## config.mk

```make
export PLATFORM = ihp-sg13g2
export DESIGN_NAME = pcileech_sysctl_seq
export DESIGN_NICKNAME = d
export VERILOG_FILES = /design/src/rtl/pcileech_sysctl_pkg.sv /design/src/rtl/pcileech_sysctl_seq_btn_debounce.sv /design/src/rtl/pcileech_sysctl_seq.sv
export SDC_FILE = /design/constraint.sdc
export NUM_CORES = 1
export LEC_CHECK = 0
export BUFFER_PORTS_ARGS = -buffer_cell sg13g2_buf_2
export CORE_ASPECT_RATIO = 1.2
export CORE_MARGIN = 20
export CORE_UTILIZATION = 55
export CTS_BUF_LIST = sg13g2_buf_2
export CTS_CLUSTER_DIAMETER = 150
export DETAILED_ROUTE_END_ITERATION = 8
export HOLD_SLACK_MARGIN = 0.15
export MAX_ROUTING_LAYER = Metal4
export PLACE_DENSITY_LB_ADDON = 0.1
export SKIP_CTS_REPAIR_TIMING = 1
export SYNTH_ARGS = -nofsm -noshare
export SYNTH_HDL_FRONTEND = slang
export SYNTH_SLANG_ARGS = --single-unit
```

## constraint.sdc

```tcl
create_clock -name clk -period 3.3 [get_ports clk]
set_input_delay 0.165 -clock clk [delete_from_list [all_inputs] [get_ports clk]]
set_output_delay 0.165 -clock clk [all_outputs]
set_load 0.05 [all_outputs]
```

## src/rtl/pcileech_sysctl_pkg.sv

```systemverilog
`default_nettype none
// ============================================================================
// Package  : pcileech_sysctl_pkg
// Shared state type, 100 MHz default timings and helpers for the sequencer.
// Revision : 1.0 - initial release
// ============================================================================
package pcileech_sysctl_pkg;

    typedef enum logic [1:0] {
        S_RESET   = 2'd0,
        S_RUN     = 2'd1,
        S_HELD    = 2'd2,
        S_WAITREL = 2'd3
    } sysctl_state_t;

    localparam int c_def_debounce_cycles  = 1_000_000;
    localparam int c_def_rst_cycles       = 64;
    localparam int c_def_reload_cycles    = 500_000_000;
    localparam int c_def_blink_bit        = 24;
    localparam int c_def_blink_window_bit = 27;

    function automatic logic [63:0] sat_inc64(input logic [63:0] v);
        return (&v) ? v : v + 64'd1;
    endfunction

endpackage
`default_nettype wire

```

## src/rtl/pcileech_sysctl_seq_btn_debounce.sv

```systemverilog
`default_nettype none
// ============================================================================
// Module   : pcileech_btn_debounce
// 2-FF synchronizer plus debounce counter for one active-low push button.
// Revision : 1.0 - initial release
// ============================================================================
module pcileech_btn_debounce #(
    parameter int PARAM_DEBOUNCE_CYCLES = 1_000_000
) (
    input  logic clk,
    input  logic rst,
    input  logic btn_n_i,
    output logic level_n_o
);

    localparam int                 c_cnt_w = $clog2(PARAM_DEBOUNCE_CYCLES + 1);
    localparam logic [c_cnt_w-1:0] c_last  = c_cnt_w'(PARAM_DEBOUNCE_CYCLES - 1);

    logic               sync1_q;
    logic               sync2_q;
    logic               level_q;
    logic [c_cnt_w-1:0] cnt_q;

    // The counter only runs while the synchronized pin disagrees with the
    // accepted level, so any bounce back to the old level restarts it.
    always_ff @(posedge clk) begin
        if (rst) begin
            sync1_q <= 1'b1;
            sync2_q <= 1'b1;
            level_q <= 1'b1;
            cnt_q   <= '0;
        end else begin
            sync1_q <= btn_n_i;
            sync2_q <= sync1_q;
            if (sync2_q == level_q) begin
                cnt_q <= '0;
            end else if (cnt_q == c_last) begin
                level_q <= sync2_q;
                cnt_q   <= '0;
            end else begin
                cnt_q <= cnt_q + 1'b1;
            end
        end
    end

    assign level_n_o = level_q;

endmodule
`default_nettype wire

```

## src/rtl/pcileech_sysctl_seq.sv

```systemverilog
`default_nettype none
// ============================================================================
// Module   : pcileech_sysctl_seq
// Board reset / power-on sequencer: button reset, config reload, blink, uptime.
// Revision : 1.0 - initial release
// ============================================================================
module pcileech_sysctl_seq
    import pcileech_sysctl_pkg::*;
#(
    parameter int PARAM_DEBOUNCE_CYCLES  = c_def_debounce_cycles,
    parameter int PARAM_RST_CYCLES       = c_def_rst_cycles,
    parameter int PARAM_RELOAD_CYCLES    = c_def_reload_cycles,
    parameter int PARAM_BLINK_BIT        = c_def_blink_bit,
    parameter int PARAM_BLINK_WINDOW_BIT = c_def_blink_window_bit
) (
    input  logic        clk,
    input  logic        rst,
    input  logic        btn_rst_n_i,
    input  logic        btn_led_n_i,
    output logic        rst_out_o,
    output logic        ft601_rst_n_o,
    output logic        rst_cfg_reload_o,
    output logic        led_pwronblink_o,
    output logic [63:0] uptime_o
);

    localparam int                  c_cnt_w     = $clog2(PARAM_RST_CYCLES + 1);
    localparam int                  c_hold_w    = $clog2(PARAM_RELOAD_CYCLES + 1);
    localparam logic [c_cnt_w-1:0]  c_rst_last  = c_cnt_w'(PARAM_RST_CYCLES - 1);
    localparam logic [c_hold_w-1:0] c_hold_last = c_hold_w'(PARAM_RELOAD_CYCLES - 1);

    logic w_rst_lvl_n;
    logic w_led_lvl_n;
    logic w_rst_pressed;
    logic w_led_pressed;

    sysctl_state_t       state_q,   state_d;
    logic [c_cnt_w-1:0]  cnt_q,     cnt_d;
    logic [c_hold_w-1:0] hold_q,    hold_d;
    logic [63:0]         uptime_q,  uptime_d;
    logic                rst_out_q, rst_out_d;
    logic                reload_q,  reload_d;
    logic                led_q,     led_d;

    pcileech_btn_debounce #(
        .PARAM_DEBOUNCE_CYCLES(PARAM_DEBOUNCE_CYCLES)
    ) u_dbc_rst (
        .clk       (clk),
        .rst       (rst),
        .btn_n_i   (btn_rst_n_i),
        .level_n_o (w_rst_lvl_n)
    );

    pcileech_btn_debounce #(
        .PARAM_DEBOUNCE_CYCLES(PARAM_DEBOUNCE_CYCLES)
    ) u_dbc_led (
        .clk       (clk),
        .rst       (rst),
        .btn_n_i   (btn_led_n_i),
        .level_n_o (w_led_lvl_n)
    );

    assign w_rst_pressed = ~w_rst_lvl_n;
    assign w_led_pressed = ~w_led_lvl_n;

    always_ff @(posedge clk) begin
        if (rst) begin
            state_q   <= S_RESET;
            cnt_q     <= '0;
            hold_q    <= '0;
            uptime_q  <= '0;
            rst_out_q <= 1'b1;
            reload_q  <= 1'b0;
            led_q     <= 1'b0;
        end else begin
            state_q   <= state_d;
            cnt_q     <= cnt_d;
            hold_q    <= hold_d;
            uptime_q  <= uptime_d;
            rst_out_q <= rst_out_d;
            reload_q  <= reload_d;
            led_q     <= led_d;
        end
    end

    always_comb begin
        state_d = state_q;
        case (state_q)
            S_RESET: begin
                if (w_rst_pressed)            state_d = S_HELD;
                else if (cnt_q == c_rst_last) state_d = S_RUN;
            end
            S_RUN: begin
                if (w_rst_pressed) state_d = S_HELD;
            end
            S_HELD: begin
                if (!w_rst_pressed)             state_d = S_RESET;
                else if (hold_q == c_hold_last) state_d = S_WAITREL;
            end
            S_WAITREL: begin
                if (!w_rst_pressed) state_d = S_RESET;
            end
            default: state_d = S_RESET;
        endcase
    end

    // Counters clear whenever their state is (re-)entered and only advance
    // while the FSM stays put, so neither can run past its terminal value.
    always_comb begin
        cnt_d     = '0;
        hold_d    = '0;
        uptime_d  = uptime_q;
        rst_out_d = (state_d != S_RUN);
        reload_d  = (state_q == S_HELD) && (state_d == S_WAITREL);
        led_d     = w_led_pressed ^ (uptime_q[PARAM_BLINK_BIT] &
                                     (uptime_q[63:PARAM_BLINK_WINDOW_BIT] == '0));
        if ((state_q == S_RESET) && (state_d == S_RESET)) cnt_d  = cnt_q + 1'b1;
        if ((state_q == S_HELD)  && (state_d == S_HELD))  hold_d = hold_q + 1'b1;
        if ((state_d == S_HELD) || (state_d == S_WAITREL)) begin
            uptime_d = '0;
        end else if ((state_q == S_RESET) || (state_q == S_RUN)) begin
            uptime_d = sat_inc64(uptime_q);
        end
    end

    assign rst_out_o        = rst_out_q;
    assign ft601_rst_n_o    = ~rst_out_q;
    assign rst_cfg_reload_o = reload_q;
    assign led_pwronblink_o = led_q;
    assign uptime_o         = uptime_q;

endmodule
`default_nettype wire

```

## ihp-sg13g2_excerpts/config.mk

```make
# Excerpt of ihp-sg13g2/config.mk
# The design's config.mk overrides what is set with ?=.
export DONT_USE_CELLS += \
sg13g2_lgcp_1 \
sg13g2_sighold \
sg13g2_slgcp_1 \
sg13g2_dfrbp_2
export IO_PLACER_V ?= Metal2
export IO_PLACER_H ?= Metal3
export CORE_MARGIN ?= 17.5
export PLACE_DENSITY ?= 0.65
export MIN_ROUTING_LAYER    ?= Metal2
export MAX_ROUTING_LAYER    ?= Metal5
```

## ihp-sg13g2_excerpts/tech.lef

```lef
# Excerpt of ihp-sg13g2/lef/sg13g2_tech.lef
LAYER Metal1
  TYPE ROUTING ;
  DIRECTION HORIZONTAL ;
  PITCH 0.42 ;
  WIDTH 0.16 ;
END Metal1
LAYER Metal2
  TYPE ROUTING ;
  DIRECTION VERTICAL ;
  PITCH 0.48 ;
  WIDTH 0.20 ;
END Metal2
LAYER Metal3
  TYPE ROUTING ;
  DIRECTION HORIZONTAL ;
  PITCH 0.42 ;
  WIDTH 0.20 ;
END Metal3
LAYER Metal4
  TYPE ROUTING ;
  DIRECTION VERTICAL ;
  PITCH 0.48 ;
  WIDTH 0.20 ;
END Metal4
LAYER Metal5
  TYPE ROUTING ;
  DIRECTION HORIZONTAL ;
  PITCH 0.42 ;
  WIDTH 0.20 ;
END Metal5
# Excerpt of ihp-sg13g2/lef/sg13g2_stdcell.lef
SITE CoreSite
  CLASS CORE ;
  SIZE 0.48 BY 3.78 ;
END CoreSite
```

## ihp-sg13g2_excerpts/setRC.tcl

```tcl
# Excerpt of ihp-sg13g2/setRC.tcl
# kohm/um and pF/um, for estimates until the routed wires are extracted.
set_layer_rc -layer Metal2 -resistance 2.53519E-03 -capacitance 1.69121E-04
set_layer_rc -layer Metal3 -resistance 1.54329E-03 -capacitance 1.82832E-04
set_layer_rc -layer Metal4 -resistance 6.31424E-04 -capacitance 1.66454E-04
set_layer_rc -layer Metal5 -resistance 6.84051E-04 -capacitance 8.57431E-05
set_wire_rc -signal -resistance 2.07259E-03 -capacitance 1.73072E-04
set_wire_rc -clock -resistance 2.48603E-03 -capacitance 1.44812E-04
```

## ihp-sg13g2_excerpts/cells.lib

```liberty
/* An excerpt, not the whole library; the values are those that the flow read. It holds, for a
   selection of cell families, the type with the most total area after synthesis (run 1). It also
   covers part of the worst setup path after layout (run 1). Delay tables are given for some arcs of
   that path, cut to the rows and columns near its slews and loads. Where several tables fit an
   arc's edges, the slowest sets its delay; tables that set no delay on this path are left out.
   Further tables are examples, with their first few index points only. Everything else is left out.
   */
/* ihp-sg13g2/lib/sg13g2_stdcell_typ_1p20V_25C.lib */
library (sg13g2_stdcell_typ_1p20V_25C) {
  delay_model : table_lookup;
  capacitive_load_unit (1,pf);
  leakage_power_unit : "1pW";
  time_unit : "1ns";
  voltage_unit : "1V";
  nom_temperature : 25;
  nom_voltage : 1.2;
  operating_conditions (sg13g2_stdcell_typ_1p20V_25C) {
    process : 1;
    temperature : 25;
    voltage : 1.2;
  }
  power_lut_template (POWER_7x7ds1) {
    variable_1 : input_transition_time;
    variable_2 : total_output_net_capacitance;
  }
  lu_table_template (TIMING_DELAY_7x7ds1) {
    variable_1 : input_net_transition;
    variable_2 : total_output_net_capacitance;
  }
  power_lut_template (passive_POWER_7x1ds1) {
    variable_1 : input_transition_time;
  }
  cell (sg13g2_buf_1) {
    area : 7.2576;
    pin (X) {
      direction : "output";
      function : "A";
      timing () {
        related_pin : "A";
        timing_sense : positive_unate;
        timing_type : combinational;
        cell_rise (TIMING_DELAY_7x7ds1) {
          index_1 ("0.174, 0.3294");
          index_2 ("0.0234, 0.039");
          values ( \
            "0.170779, 0.214343", \
            "0.202704, 0.246186" \
          );
        }
      }
    }
    pin (A) {
      direction : "input";
      capacitance : 0.00226339;
    }
  }
  cell (sg13g2_dfrbpq_1) {
    area : 48.9888;
    cell_leakage_power : 510.516;
    pin (Q) {
      direction : "output";
      function : "IQ";
      timing () {
        related_pin : "CLK";
        timing_sense : non_unate;
        timing_type : rising_edge;
        cell_rise (TIMING_DELAY_7x7ds1) {
          index_1 ("0.0186, 0.0966, 0.174");
          index_2 ("0.0234, 0.039");
          values ( \
            "0.221556, 0.264872", \
            "0.259702, 0.303134", \
            "0.28525, 0.328671" \
          );
        }
      }
    }
    pin (CLK) {
      direction : "input";
      capacitance : 0.00276968;
      internal_power () {
        rise_power (passive_POWER_7x1ds1) {
          index_1 ("0.0186, 0.0966, 0.174");
          values ( \
            "0.0110468, 0.0106605, 0.0106869" \
          );
        }
      }
    }
    pin (D) {
      direction : "input";
      capacitance : 0.00141962;
    }
    pin (RESET_B) {
      direction : "input";
      capacitance : 0.00508666;
    }
    ff (IQ,IQN) {
      clear : "RESET_B'";
      clocked_on : "CLK";
      next_state : "D";
    }
  }
  cell (sg13g2_mux2_1) {
    area : 18.144;
    pin (X) {
      direction : "output";
      function : "(!S*A0)+(S*A1)";
      timing () {
        related_pin : "S";
        timing_sense : negative_unate;
        timing_type : combinational;
        when : "(A0 * !A1)";
        cell_rise (TIMING_DELAY_7x7ds1) {
          index_1 ("0.0186, 0.0966, 0.174");
          index_2 ("0.001, 0.0234");
          values ( \
            "0.115562, 0.184804", \
            "0.148863, 0.218209", \
            "0.169573, 0.238893" \
          );
        }
      }
    }
    pin (A0) {
      direction : "input";
      capacitance : 0.00278055;
    }
    pin (A1) {
      direction : "input";
      capacitance : 0.00288461;
    }
    pin (S) {
      direction : "input";
      capacitance : 0.00505031;
    }
  }
  cell (sg13g2_nand4_1) {
    area : 10.8864;
    cell_leakage_power : 91.5718;
    pin (Y) {
      direction : "output";
      function : "!(A*B*C*D)";
      timing () {
        related_pin : "A";
        timing_sense : negative_unate;
        timing_type : combinational;
        cell_fall (TIMING_DELAY_7x7ds1) {
          index_1 ("0.0966, 0.174");
          index_2 ("0.001, 0.0234");
          values ( \
            "0.0832838, 0.269501", \
            "0.101703, 0.302745" \
          );
        }
      }
    }
    pin (A) {
      direction : "input";
      capacitance : 0.00287103;
    }
    pin (B) {
      direction : "input";
      capacitance : 0.00301034;
    }
    pin (C) {
      direction : "input";
      capacitance : 0.00302907;
    }
    pin (D) {
      direction : "input";
      capacitance : 0.00299934;
    }
  }
  cell (sg13g2_nor2_1) {
    area : 7.2576;
    cell_leakage_power : 82.9235;
    pin (Y) {
      direction : "output";
      function : "!(A+B)";
      internal_power () {
        related_pin : "B";
        rise_power (POWER_7x7ds1) {
          index_1 ("0.0186, 0.0966, 0.174");
          index_2 ("0.001, 0.0234, 0.039");
          values ( \
            "0.00214703, 0.00254861, 0.00255102", \
            "0.00206685, 0.00230515, 0.00233929", \
            "0.00221496, 0.00228389, 0.00230219" \
          );
        }
      }
    }
    pin (A) {
      direction : "input";
      capacitance : 0.00304068;
    }
    pin (B) {
      direction : "input";
      capacitance : 0.00291906;
    }
  }
  cell (sg13g2_nor3_1) {
    area : 9.072;
    pin (Y) {
      direction : "output";
      function : "!(A+B+C)";
      timing () {
        related_pin : "C";
        timing_sense : negative_unate;
        timing_type : combinational;
        cell_fall (TIMING_DELAY_7x7ds1) {
          index_1 ("0.0966, 0.174");
          index_2 ("0.001, 0.0234");
          values ( \
            "0.0474234, 0.119443", \
            "0.0598103, 0.153787" \
          );
        }
      }
    }
    pin (A) {
      direction : "input";
      capacitance : 0.00301098;
    }
    pin (B) {
      direction : "input";
      capacitance : 0.00302226;
    }
    pin (C) {
      direction : "input";
      capacitance : 0.00289876;
    }
  }
  cell (sg13g2_o21ai_1) {
    area : 9.072;
    pin (Y) {
      direction : "output";
      function : "!((A1+A2)*B1)";
      timing () {
        related_pin : "A1";
        timing_sense : negative_unate;
        timing_type : combinational;
        cell_rise (TIMING_DELAY_7x7ds1) {
          index_1 ("0.0186, 0.0966, 0.174");
          index_2 ("0.001, 0.0234");
          values ( \
            "0.0668415, 0.223627", \
            "0.0953483, 0.256032", \
            "0.113884, 0.283765" \
          );
        }
      }
    }
    pin (A1) {
      direction : "input";
      capacitance : 0.00337155;
    }
    pin (A2) {
      direction : "input";
      capacitance : 0.0033406;
    }
    pin (B1) {
      direction : "input";
      capacitance : 0.00320963;
    }
  }
  cell (sg13g2_or4_1) {
    area : 14.5152;
    pin (X) {
      direction : "output";
      function : "(A+B+C+D)";
      timing () {
        related_pin : "A";
        timing_sense : positive_unate;
        timing_type : combinational;
        cell_fall (TIMING_DELAY_7x7ds1) {
          index_1 ("0.0966, 0.174, 0.3294");
          index_2 ("0.001, 0.0234, 0.039, 0.0648, 0.108");
          values ( \
            "0.21251, 0.299456, 0.341238, 0.403, 0.501472", \
            "0.231399, 0.318971, 0.360401, 0.422785, 0.520952", \
            "0.259576, 0.349301, 0.391453, 0.454151, 0.552887" \
          );
        }
      }
    }
    pin (A) {
      direction : "input";
      capacitance : 0.00258785;
    }
    pin (B) {
      direction : "input";
      capacitance : 0.00249715;
    }
    pin (C) {
      direction : "input";
      capacitance : 0.00246439;
    }
    pin (D) {
      direction : "input";
      capacitance : 0.00238229;
    }
  }
  cell (sg13g2_xnor2_1) {
    area : 14.5152;
    cell_leakage_power : 194.767;
    pin (Y) {
      direction : "output";
      function : "!(A^B)";
    }
    pin (A) {
      direction : "input";
      capacitance : 0.00562179;
    }
    pin (B) {
      direction : "input";
      capacitance : 0.00508831;
    }
  }
}
```

# Word level (Yosys, flattened, before mapping)
# Cells that the tools add are included.
# Widths: inputs -> output; s select.
totals:
  register_bits: 151
  inputBits: 4
  word_cells: 65
classes:
  addsub: 5
  eq_ne: 12
  muxes: 7
  bitwise: 9
  reduce_logical: 17
ops:
  columns: ["op", "n"]
  rows:
  - ["$add 64x1->64 const B", 1]
  - ["$reduce_and 64->1", 1]
  - ["$add 20x1->20 const B", 2]
  - ["$eq 20x20->1 const B", 2]
  - ["$logic_not 37->1", 1]
  - ["$add 29x1->29 const B", 1]
  - ["$eq 29x29->1 const B", 1]
  - ["$mux 2", 6]
  - ["$eq 2x2->1 const B", 4]
  - ["$pmux 2 s4", 1]
  - ["$add 7x1->7 const B", 1]
  - ["$eq 7x6->1 const B", 1]
  - ["$not 1->1", 7]
  - ["$reduce_and 2->1", 3]
  - ["$reduce_or 2->1", 3]
  - ["$reduce_or 3->1", 2]
  - ["$logic_not 2->1", 2]
  - ["$logic_and 1x1->1", 3]
  - ["$eq 1x1->1", 2]
  - ["$eq 2x1->1 const B", 1]
  - ["$logic_or 1x1->1", 2]
  - ["$ne 2x1->1 const B", 1]
  - ["$and 1x1->1", 1]
  - ["$xor 1x1->1", 1]

# Logic depth before layout (Yosys ltp)
# Gate-level depths: netlist (run 1).
depth:
  word_depth: 8
  mapped_depth: 11
  mapped_depth_nobuf: 6

# Modules after synthesis
# A second synthesis (run 1) with hierarchy kept.
unflattened:
  cells_unflattened: 845
  area_unflattened_um2: 14517.0
by_module_without_submodules:
  columns: ["module", "instances", "cells_per_inst", "area_per_inst_um2", "seq_area_each_um2"]
  rows:
  - ["pcileech_sysctl_seq", 1, 629, 10496.3, 5143.8]
  - ["pcileech_btn_debounce", 2, 108, 2010.4, 1126.7]

# Least setup slack after synthesis (run 1)
# No wires, ideal clock.
synth_path:
  path_kind: "reg2reg"
  start: "reg uptime_q[51], in the netlist uptime_o[51]"
  end: "reg uptime_q[6], in the netlist uptime_o[6]"
  setup_time_ns: 0.126
  arrival_time_ns: 1.628
  setup_slack_ns: 1.546
  stages_incl_launch_ff: 12
  n_path_buf: 5
  period_less_slack_ns: 1.754
  cell_sequence: "dfrbpq_1 buf_2 nand4_1 buf_2 or4_1 buf_8 or4_1 o21ai_1 buf_4 buf_8 or3_1 a21oi_1"
synth_between:
  elab_chain_len: 3
synth_lines:
  columns: ["item", "line_no", "text"]
  rows:
  - ["from (decl)", "pcileech_sysctl_seq.sv:40", "logic [63:0] uptime_q, uptime_d;"]
  - ["from (signal assigned)", "pcileech_sysctl_seq.sv:79", "uptime_q <= uptime_d;"]
  - ["$reduce_and 64->1", "pcileech_sysctl_pkg.sv:23", "return (&v) ? v : v + 64'd1;"]
  - ["$not 1->1 (no line)", null, null]
  - ["$reduce_and 2->1 (no line)", null, null]
# No other way between the ends.
# A chain may end at the register's enable or synchronous reset.

# Worst setup path after layout (run 1)
layout_path:
  start: "reg uptime_q[51], in the netlist uptime_o[51]"
  end: "reg uptime_q[5], in the netlist uptime_o[5]"
# Same word-level chain as after synthesis.

# Use of the excerpt's cells after synthesis (run 1)
synth_cells_by_type:
  columns: ["cell_type", "n", "total_area_um2"]
  rows:
  - ["dfrbpq_1", 151, 7397.3]
  - ["nor2_1", 151, 1095.9]
  - ["xnor2_1", 72, 1045.1]
  - ["nand4_1", 42, 457.2]
  - ["nor3_1", 36, 326.6]
  - ["buf_1", 37, 268.5]
  - ["mux2_1", 12, 217.7]
  - ["or4_1", 9, 130.6]
  - ["o21ai_1", 13, 117.9]
  - ["other types (23)", 302, 3122.5]
  - ["total", 825, 14179.5]

# Worst setup path after layout (run 1), arc by arc
# With extracted wires. A load is pins plus wire; the timer also models wire resistance, so a delay can differ from the table's value at that load.
layout_launch:
  path_kind: "reg2reg"
  launch_clk_at_ns: 0.4325
layout_arcs:
  columns: ["cell_type", "pins", "edge_in_out", "wire_delay_in_ns", "input_slew_ns", "fanout", "load_pF", "arc_delay_ns", "t_out_ns"]
  rows:
  - ["dfrbpq_1", "CLK -> Q", "rise -> rise", 0.0000, 0.0538, 7, 0.0335, 0.2665, 0.6990]
  - ["nand4_1", "A -> Y", "rise -> fall", 0.0006, 0.1412, 6, 0.0233, 0.2878, 0.9874]
  - ["or4_1", "A -> X", "fall -> fall", 0.0002, 0.2833, 8, 0.0402, 0.3848, 1.3724]
  - ["or4_1", "A -> X", "fall -> fall", 0.0008, 0.1521, 3, 0.0158, 0.2836, 1.6568]
  - ["o21ai_1", "A1 -> Y", "fall -> rise", 0.0002, 0.0864, 5, 0.0227, 0.2466, 1.9035]
  - ["buf_1", "A -> X", "rise -> rise", 0.0004, 0.2633, 8, 0.0361, 0.2242, 2.1281]
  - ["nor3_1", "C -> Y", "rise -> fall", 0.0005, 0.1534, 1, 0.0073, 0.0813, 2.2098]
  - ["mux2_1", "S -> X", "fall -> rise", 0.0001, 0.0543, 1, 0.0033, 0.1379, 2.3478]
layout_capture:
  arrival_time_ns: 2.3478
  t_required_ns: 3.6166
  setup_slack_ns: 1.2688

==> results of run 1 <==
power breakdown:
group	total, mW	internal, mW	switching (mW)
registers	2.46	2.46	0.00512
logic	0.0585	0.0134	0.0451
clock network	0.736	0.300	0.436
total	3.26	2.77	0.486
path summary, 6_finish.rpt:
path	end	depth (start not counted)	from	slack, ns
max	uptime_o[5]	7	uptime_o[51]	1.27
min	u_dbc_led.sync1_q	3	btn_led_n_i	0.26
max reg2reg	uptime_o[5]	7	uptime_o[51]	1.27
min reg2reg	u_dbc_rst.sync2_q	1	u_dbc_rst.sync1_q	0.29
layout by cell type, fill, tap and decap left out, drive strengths merged, types with 13 or more instances in the layout:
| master | netlist | final |
|---|---|---|
| and3 | 14 | 14 |
| o21ai | 13 | 13 |
| tiehi | 1 | 151 |
| and2 | 20 | 20 |
| nand4 | 42 | 42 |
| dfrbpq | 151 | 151 |
| inv | 29 | 38 |
| nor4 | 33 | 33 |
| buf | 51 | 153 |
| xnor2 | 72 | 72 |
| and4 | 18 | 18 |
| nand3 | 40 | 40 |
| nand2 | 43 | 43 |
| a21oi | 17 | 17 |
| nor2 | 151 | 151 |
| nor3 | 38 | 38 |
| xor2 | 38 | 38 |
per-layer routing:
layer	global-route usage, %	wire length (um)	vias to the layer above
Metal4	0	697	0
Metal5	-	0	-
Metal2	22.21	13470	2598
Metal3	11.47	9110	124
Metal1	-	-	3271
sequential cells by signal (all words and copies together), names as in the netlist:
| signal | flops |
|---|---|
| u_dbc_led.cnt_q | 20 |
| u_dbc_rst.level_n_o | 1 |
| u_dbc_rst.sync1_q | 1 |
| hold_q | 29 |
| u_dbc_rst.sync2_q | 1 |
| u_dbc_led.sync2_q | 1 |
| rst_out_o | 1 |
| u_dbc_rst.cnt_q | 20 |
| state_q | 2 |
| cnt_q | 7 |
| uptime_o | 64 |
| u_dbc_led.level_n_o | 1 |
| u_dbc_led.sync1_q | 1 |
| rst_cfg_reload_o | 1 |
| led_pwronblink_o | 1 |
cell type report:
| type | instances | area share [%] |
|---|---|---|
| inverter | 29 | 0.9708 |
| clock buffer | 49 | 2.734 |
| sequential | 151 | 45.49 |
| timing repair buffer | 108 | 5.836 |
| multi-input combinational | 593 | 37.93 |
| clock inverter | 9 | 0.3013 |
| tie | 151 | 6.740 |
logic make-up after synthesis:
family	after synthesis	share of synthesized area [%]
flip-flops	151	52.17
AND/OR/NAND/NOR	439	28.61
AO/OA/AOI/OAI	32	2.085
other	1	0.05118
multiplexers	12	1.536
XOR/XNOR	110	11.26
buffers and inverters	80	4.287
tightest hold or removal path, stage by stage:
cell and delay [ns]:
dlygate4sd3_1 0.34, buf_2 0.07, or2_1 0.06
==> key figures, run 1 <==
Worst setup path
  • Crit path DAT: 2.35 ns
  • Worst Path Required: 3.62 ns
  • Worst-path fanout max: 8
  • Worst Setup End Kind: flip-flop
  • Critical path, cell by cell: nand4_1, or4_1, or4_1, o21ai_1, buf_1, nor3_1, mux2_1
  • Most repeated library cell on the critical path: or4_1
  • CP max stage delay: 0.38 ns
  • Critical path's top delay family: simple AND/OR/NAND/NOR gates
  • CP bufs+invs: 1
  • Slowest stage cell, crit path: or4_1
  • Crit Path Category: reg -> reg
  • CP startpoint kind: flip-flop

CTS
  • Clock slew at reported path FFs: 0.06 ns
  • Clk root buf: buf_2
  • H-tree levels: 5
  • Num CTS Buffers: 49
  • CTS tree: done
  • Worst skew pair latency: 0.44 ns
  • # clock sinks: 151
  • Maximum clock path buffer count: 3

Run
  • MaxCap Viol Count: 0

Floorplan
  • Die Ht: 215.9 um
  • DIE AREA: 40280 um^2
  • CORE AREA: 24900 um^2
  • Die X: 186.6 um
  • IO Count: 72
  • Starting density of the core: 56.94%
  • Tapcell Cnt: 0
  • Rows: 45

Global routing
  • First-pass GRT wire length: 38.32 mm
  • Vias in the first global route: 6163
  • Largest net degree at the start of global routing: 17
  • All-layer global routing usage: 11.25%
  • Initial antenna violation count: 0
  • GR Overflow Total: 0

Logic synthesis
  • Netlist Area Pre-Place: 14180 um^2
  • Average size of a mapped cell: 17.19 um^2
  • Synth unique cells: 32
  • Yosys top cell by area: dfrbpq_1
  • Yosys top cell area share: 52.17%
  • Number of synthesis warnings: 1
  • Synth top area cells: dfrbpq_1 (52%), nor2_1 (7.7%), xnor2_1 (7.4%), xor2_1 (3.9%), nand4_1 (3.2%)
  • Top_reg_cell synth: dfrbpq_1
  • Commonest cells post-synth: dfrbpq_1 (151), nor2_1 (151), xnor2_1 (72), nand2_1 (42), nand4_1 (42)
  • Yosys reg bits: 151
  • Syn Inst Count: 825
  • Register area share after synthesis: 52.17%

Final layout
  • Layout net count: 1087
  • ANT cells: 0
  • Area grow syn2layout: 14.68%
  • Fill cell count: 1271
  • Multi-input gate area: 6167 um^2
  • Storage cell area: 7397 um^2
  • Share of post-route cells with drive strength above 1: 11.83%
  • Final non-filler cell total: 1090
  • Final Core Density: 65.30%
  • Design area: 16260 um^2

Route
  • # DRC: 0
  • DR vias/cell: 5.498
  • Post-DR wirelength/cell: 21.35 um
  • Initial DRC Count: 295
  • Drt pass-1 iters: 5
  • Antenna-violating nets left: 0
  • Final WL: 23.27 mm
  • DR vias: 5993

Worst hold path
  • HP Class: in -> reg

Outcome
  • Failing checks: fanout limit
  • Run status: finished with violations

Timing
  • Max_slew headroom: 82.26%
  • Final critical-path required period: 2.031 ns
  • Setup ws final: 1.269 ns
  • Setup TNS Final: 0 ns
  • RSZ-0062 raised after global routing: no
  • Max-fanout violation count: 1
  • Slew @ Worst Pin: 0.4448 ns
  • Final hold vios: 0
  • Min Hold Slack: 0.2612 ns
  • Clock Skew: 0.01570 ns
  • Max Slew Vio Count: 0
  • Max frequency: 492.3 MHz
  • Final Cycle Share: 61.55%
  • Final setup vio count: 0

Pwr
  • PwrDens: 200.4 nW/um^2
  • Pwr Total: 3.258 mW
  • Worst IR Drop VDD: 2565 uV
  • Leakage: 591.9 nW

Placement
  • Detailed Place HPWL: 17.29 mm
  • Port bufs: 71
  • GPL Wtd Cong: 0.5696
  • Dpl cells: 1028
  • Dpl ws: 1.291 ns
  • Cell Area, Placed: 15700 um^2
(Power assumes the default switching activity.)
==> run 2: changes to the inputs <==
clock period = 1.9 ns   (was 3.3 ns; I/O delays follow)
==> run 2 against run 1 <==
The run still ends with fanout limit unresolved. Non-clock buffer count rose by 35. Global-route usage shrank 0.25 points. Combinational power is 76% higher. Core utilization is 1.2 points higher. Total power rose by 74%. Routed wire length rose by 0.78%. Via count rose by 1.5%. Critical endpoint is now uptime_o[7].
==> key figures, run 2 (synthesis results as in run 1) <==
CTS
  • Clk root buf: buf_2
  • Clock slew at reported path FFs: 0.07 ns (about the same)
  • Num CTS Buffers: 49 (unchanged)
  • Maximum clock path buffer count: 3 (unchanged)
  • # clock sinks: 151 (unchanged)
  • Worst skew pair latency: 0.45 ns (about the same)
  • H-tree levels: 5 (unchanged)
  • CTS tree: done

Worst setup path
  • Worst Path Required: 2.23 ns (-1.39 ns)
  • Crit path DAT: 2.12 ns (-0.23 ns)
  • Worst-path fanout max: 8 (unchanged)
  • Crit Path Category: reg -> reg
  • CP startpoint kind: flip-flop
  • Worst Setup End Kind: flip-flop

Floorplan
  • Starting density of the core: 56.94% (unchanged)
  • IO Count: 72 (unchanged)
  • CORE AREA: 24900 um^2 (unchanged)
  • DIE AREA: 40280 um^2 (unchanged)
  • Die X: 186.6 um (unchanged)
  • Tapcell Cnt: 0 (unchanged)
  • Die Ht: 215.9 um (unchanged)
  • Rows: 45 (unchanged)

Timing
  • Final setup vio count: 0 (unchanged)
  • RSZ-0062 raised after global routing: no
  • Final Cycle Share: 94.43% (+33 points)
  • Slew @ Worst Pin: 0.4222 ns (-0.02256 ns)
  • Clock Skew: 0.01987 ns (+0.004167 ns)
  • Max Slew Vio Count: 0 (unchanged)
  • Final critical-path required period: 1.794 ns (-0.2370 ns)
  • Max frequency: 557.3 MHz (+13%)
  • Setup TNS Final: 0 ns (unchanged)
  • Max-fanout violation count: 1 (unchanged)
  • Max_slew headroom: 83.16% (+0.90 points)
  • Final hold vios: 0 (unchanged)

Final layout
  • Most frequent cells in the layout: nor2_1 (151), dfrbpq_1 (151), tiehi (151)
  • ANT cells: 0 (unchanged)
  • Number of flip-flops in the largest register: 64 (unchanged)
  • Final Core Density: 66.49% (+1.2 points)
  • Share of post-route cells with drive strength above 1: 11.56% (-0.28 points)
  • Layout net count: 1122 (+3.2%)
  • Design area: 16560 um^2 (+1.8%)
  • Area grow syn2layout: 16.78%
  • Fill cell count: 1271 (unchanged)

Global routing
  • Vias in the first global route: 6174 (+0.18%)
  • GR Overflow Total: 0 (unchanged)
  • Initial antenna violation count: 0 (unchanged)
  • First-pass GRT wire length: 37.45 mm (-2.3%)
  • All-layer global routing usage: 10.99% (-0.25 points)
  • Largest net degree at the start of global routing: 17 (unchanged)

Route
  • Antenna-violating nets left: 0 (unchanged)
  • DR vias/cell: 5.407 (-1.7%)
  • Post-DR wirelength/cell: 20.85 um (-2.4%)
  • DR vias: 6083 (+1.5%)
  • Final WL: 23.46 mm (+0.78%)
  • # DRC: 0 (unchanged)
  • Drt pass-1 iters: 4 (-1)
  • Initial DRC Count: 248 (-16%)

Run
  • MaxCap Viol Count: 0 (unchanged)

Placement
  • Cell Area, Placed: 15950 um^2 (+1.6%)
  • Port bufs: 71 (unchanged)
  • Detailed Place HPWL: 17.68 mm (+2.2%)
  • GPL Wtd Cong: 0.5739 (+0.75%)

Pwr
  • Leakage: 575.6 nW (-2.8%)
  • PwrDens: 342.3 nW/um^2 (+71%)
  • Worst IR Drop VDD: 7405 uV (+190%)

Worst hold path
  • HP Class: reg -> reg

Outcome
  • Failing checks: fanout limit
  • Run status: finished with violations
-- run 2: changes by cell type in the layout (fill, tap and decap cells not counted), sizes merged --
cell         delta
dlygate4sd3     +3
buf            +32
-- run 2: power breakdown --
part           switching (mW)  internal (mW)  total (mW)
clock                   0.763          0.522        1.29
combinational          0.0767         0.0265       0.103
sequential            0.00872           4.27        4.28
-- run 2: through the flow --
step / std cells / power (mW) / worst slack [ns] / hold slack, ns
after floorplan: 975 / 4.417 / 0.1456 / 0.1564
after global placement: 1060 / 4.440 / 0.1939 / 0.2599
after CTS: 1118 / 5.674 / 0.1369 / -0.1982
after global routing: 1125 / 5.848 / 0.009152 / 0.2941
after detailed placement: 1060 / 4.441 / 0.1611 / 0.2634
final: 1125 / 5.667 / 0.1058 / 0.2914
-- run 2: cell type report --
class,instances,area [um^2],share of cell area [%]
Clock inverter,9,48.99,0.2959
Timing Repair Buffer,143,1246,7.528
Inverter,29,157.9,0.9533
Tie cell,151,1096,6.618
Multi-Input combinational cell,593,6167,37.25
Clock buffer,49,444.5,2.685
Sequential cell,151,7397,44.67
-- run 2: critical path, cell delays in order, from the launching register on --
cell and delay [ns]:
dfrbpq_1 0.25, nand3_1 0.19, or4_1 0.31, or4_1 0.28, o21ai_1 0.16, buf_8 0.12, buf_1 0.15, nor3_1 0.08
mux2_1 0.14
-- run 2: final timing paths --
check / from / to / slack (ns) / cells past startpoint
setup / recovery: uptime_o[29] / uptime_o[7] / 0.11 / 8
hold / removal: u_dbc_led.sync1_q / u_dbc_led.sync2_q / 0.29 / 1
setup reg to reg: uptime_o[29] / uptime_o[7] / 0.11 / 8
hold reg to reg: u_dbc_led.sync1_q / u_dbc_led.sync2_q / 0.29 / 1
-- run 2: metal layers --
metal | routed length (um) | GRT usage [%] | part of all wire [%]
Metal2 | 13650 | 21.56 | 58
Metal3 | 9382 | 11.32 | 40
Metal4 | 426 | 0.01119 | 1.8
Metal5 | 0 | - | 0
==> run 3: changes to the inputs <==
CORE_ASPECT_RATIO = 1.25   (was 1.2)
==> run 3 against run 2 <==
Largest cell class unchanged. Non-clock buffer count down 6. Combinational power hardly changed. The flow still finishes with violations (fanout limit). Via count down 0.67%. Routed wire length grew 1.1%. Final cell count decreased by 0.53%. Count of clock-buffer cells in the layout stayed put. Die area barely moved.
==> key figures, run 3 (synthesis results as in run 1) <==
Route
  • Final WL: 23.72 mm (+1.1%)
  • Post-DR wirelength/cell: 21.20 um (+1.7%)
  • DR vias: 6042 (-0.67%)
  • Drt pass-1 iters: 4 (unchanged)
  • # DRC: 0 (unchanged)
  • Antenna-violating nets left: 0 (unchanged)
  • Initial DRC Count: 362 (+46%)
  • DR vias/cell: 5.399 (-0.14%)

Global routing
  • GR Overflow Total: 0 (unchanged)
  • First-pass GRT wire length: 38.09 mm (+1.7%)
  • Initial antenna violation count: 0 (unchanged)
  • Largest net degree at the start of global routing: 17 (unchanged)
  • Vias in the first global route: 6151 (-0.37%)
  • All-layer global routing usage: 11.02% (+0.029 points)

Pwr
  • PwrDens: 343.2 nW/um^2 (+0.29%)
  • Worst IR Drop VDD: 5606 uV (-24%)
  • Leakage: 568.7 nW (-1.2%)

Final layout
  • Area grow syn2layout: 16.72% (about the same)
  • ANT cells: 0 (unchanged)
  • Storage cell area: 7397 um^2 (unchanged)
  • Number of flip-flops in the largest register: 64 (unchanged)
  • Multi-input gate area: 6167 um^2 (unchanged)
  • Layout net count: 1116 (-0.53%)
  • Share of post-route cells with drive strength above 1: 11.97% (+0.42 points)
  • Most frequent cells in the layout: nor2_1 (151), dfrbpq_1 (151), tiehi (151)
  • Fill cell count: 1289 (+1.4%)

Worst setup path
  • Worst Setup End Kind: flip-flop
  • Worst Path Required: 2.20 ns (-0.03 ns)
  • FF-to-FF Start: uptime_o[27]
  • Crit Path Category: reg -> reg
  • Critical path, cell by cell: nand3_1, or4_1, or4_1, o21ai_1, buf_1, nor4_1, mux2_1
  • Slowest stage cell, crit path: or4_1
  • Crit path DAT: 2.09 ns (-0.03 ns)
  • Most repeated library cell on the critical path: or4_1
  • CP max stage delay: 0.32 ns (about the same)
  • CP startpoint kind: flip-flop
  • CP bufs+invs: 1 (-1)
  • Crit path from: uptime_o[27]
  • Critical path's top delay family: simple AND/OR/NAND/NOR gates
  • Worst-path fanout max: 8 (unchanged)

CTS
  • Num CTS Buffers: 49 (unchanged)
  • Maximum clock path buffer count: 3 (unchanged)
  • Clk root buf: buf_2
  • H-tree levels: 5 (unchanged)
  • # clock sinks: 151 (unchanged)
  • Worst skew pair latency: 0.42 ns (-0.03 ns)
  • CTS tree: done
  • Clock slew at reported path FFs: 0.06 ns (about the same)

Timing
  • Max-fanout violation count: 1 (unchanged)
  • Max_slew headroom: 76.88% (-6.3 points)
  • Final critical-path required period: 1.785 ns (-0.009469 ns)
  • Final setup vio count: 0 (unchanged)
  • Slew @ Worst Pin: 0.5797 ns (+0.1575 ns)
  • Clock Skew: 0.02493 ns (+0.005060 ns)
  • Max frequency: 560.3 MHz (+0.53%)
  • RSZ-0062 raised after global routing: no
  • Setup TNS Final: 0 ns (unchanged)
  • Min Hold Slack: 0.2305 ns (-0.06084 ns)
  • Max Slew Vio Count: 0 (unchanged)
  • Final Cycle Share: 93.93% (-0.50 points)
  • Final hold vios: 0 (unchanged)

Floorplan
  • CORE AREA: 24870 um^2 (-0.12%)
  • IO Count: 72 (unchanged)
  • Die Ht: 219.5 um (+1.7%)
  • Rows: 46 (+2.2%)
  • DIE AREA: 40310 um^2 (about the same)
  • Tapcell Cnt: 0 (unchanged)
  • Die X: 183.6 um (-1.6%)
  • Starting density of the core: 57.01% (+0.071 points)

Worst hold path
  • Hold path start: rst
  • HP Class: in -> reg

Outcome
  • Failing checks: fanout limit
  • Run status: finished with violations

Placement
  • GPL Wtd Cong: 0.6300 (+9.8%)
  • Port bufs: 71 (unchanged)
  • Detailed Place HPWL: 17.88 mm (+1.2%)

Run
  • MaxCap Viol Count: 0 (unchanged)
run 3: cell types whose count changed in the layout (fill, tap and decap cells not counted), sizes merged:
| cell | before | now |
|---|---|---|
| buf | 185 | 179 |
run 3: cell type report:
class                      count  share of cell area, %
clock inverter                 9                 0.2960
sequential                   151                  44.69
tie                          151                  6.621
inverter                      29                 0.9537
clock buffer                  49                  2.686
multi-input combinational    593                  37.26
timing repair buffer         137                  7.487
run 3: path summary, 6_finish.rpt:
check | endpoint | slack, ns | cells past startpoint
worst max-delay path | uptime_o[9] | 0.12 | 7
worst min-delay path | state_q[0] | 0.23 | 3
worst max register to register | uptime_o[9] | 0.12 | 7
worst min register to register | u_dbc_led.sync2_q | 0.29 | 1
run 3: metrics by stage:
step	instances	area [um^2]	power (mW)	utilization, %	setup slack [ns]
2_1_floorplan	975	15270	4.417	-	0.1456
3_3_place_gp	1051	15920	4.439	64.01	0.2090
3_5_place_dp	1051	15920	4.440	64.01	0.1402
4_1_cts	1109	16410	5.686	65.99	0.1160
5_1_grt	1119	16550	5.861	66.55	0.01264
6_report	1119	16550	5.681	66.55	0.1153
run 3: report_power, final:
group | internal (mW) | switching, mW
Combinational | 0.0262 | 0.0762
Sequential | 4.27 | 0.00957
Clock | 0.522 | 0.780
run 3: per-layer routing:
metal / vias up / global-route usage, % / wire (um)
Metal1: 3340 / - / -
Metal2: 2617 / 21.96 / 13810
Metal3: 85 / 11.09 / 9360
Metal4: 0 / 0 / 545
Metal5: - / - / 0
run 3: worst reg2reg max path: cells and delay by family (launching register included):
family                 cells  stage delay, ns
AO/OA/AOI/OAI              1            0.18
buffers and inverters      1            0.20
flip-flops                 1            0.27
multiplexers               1            0.14
AND/OR/NAND/NOR            4            0.87
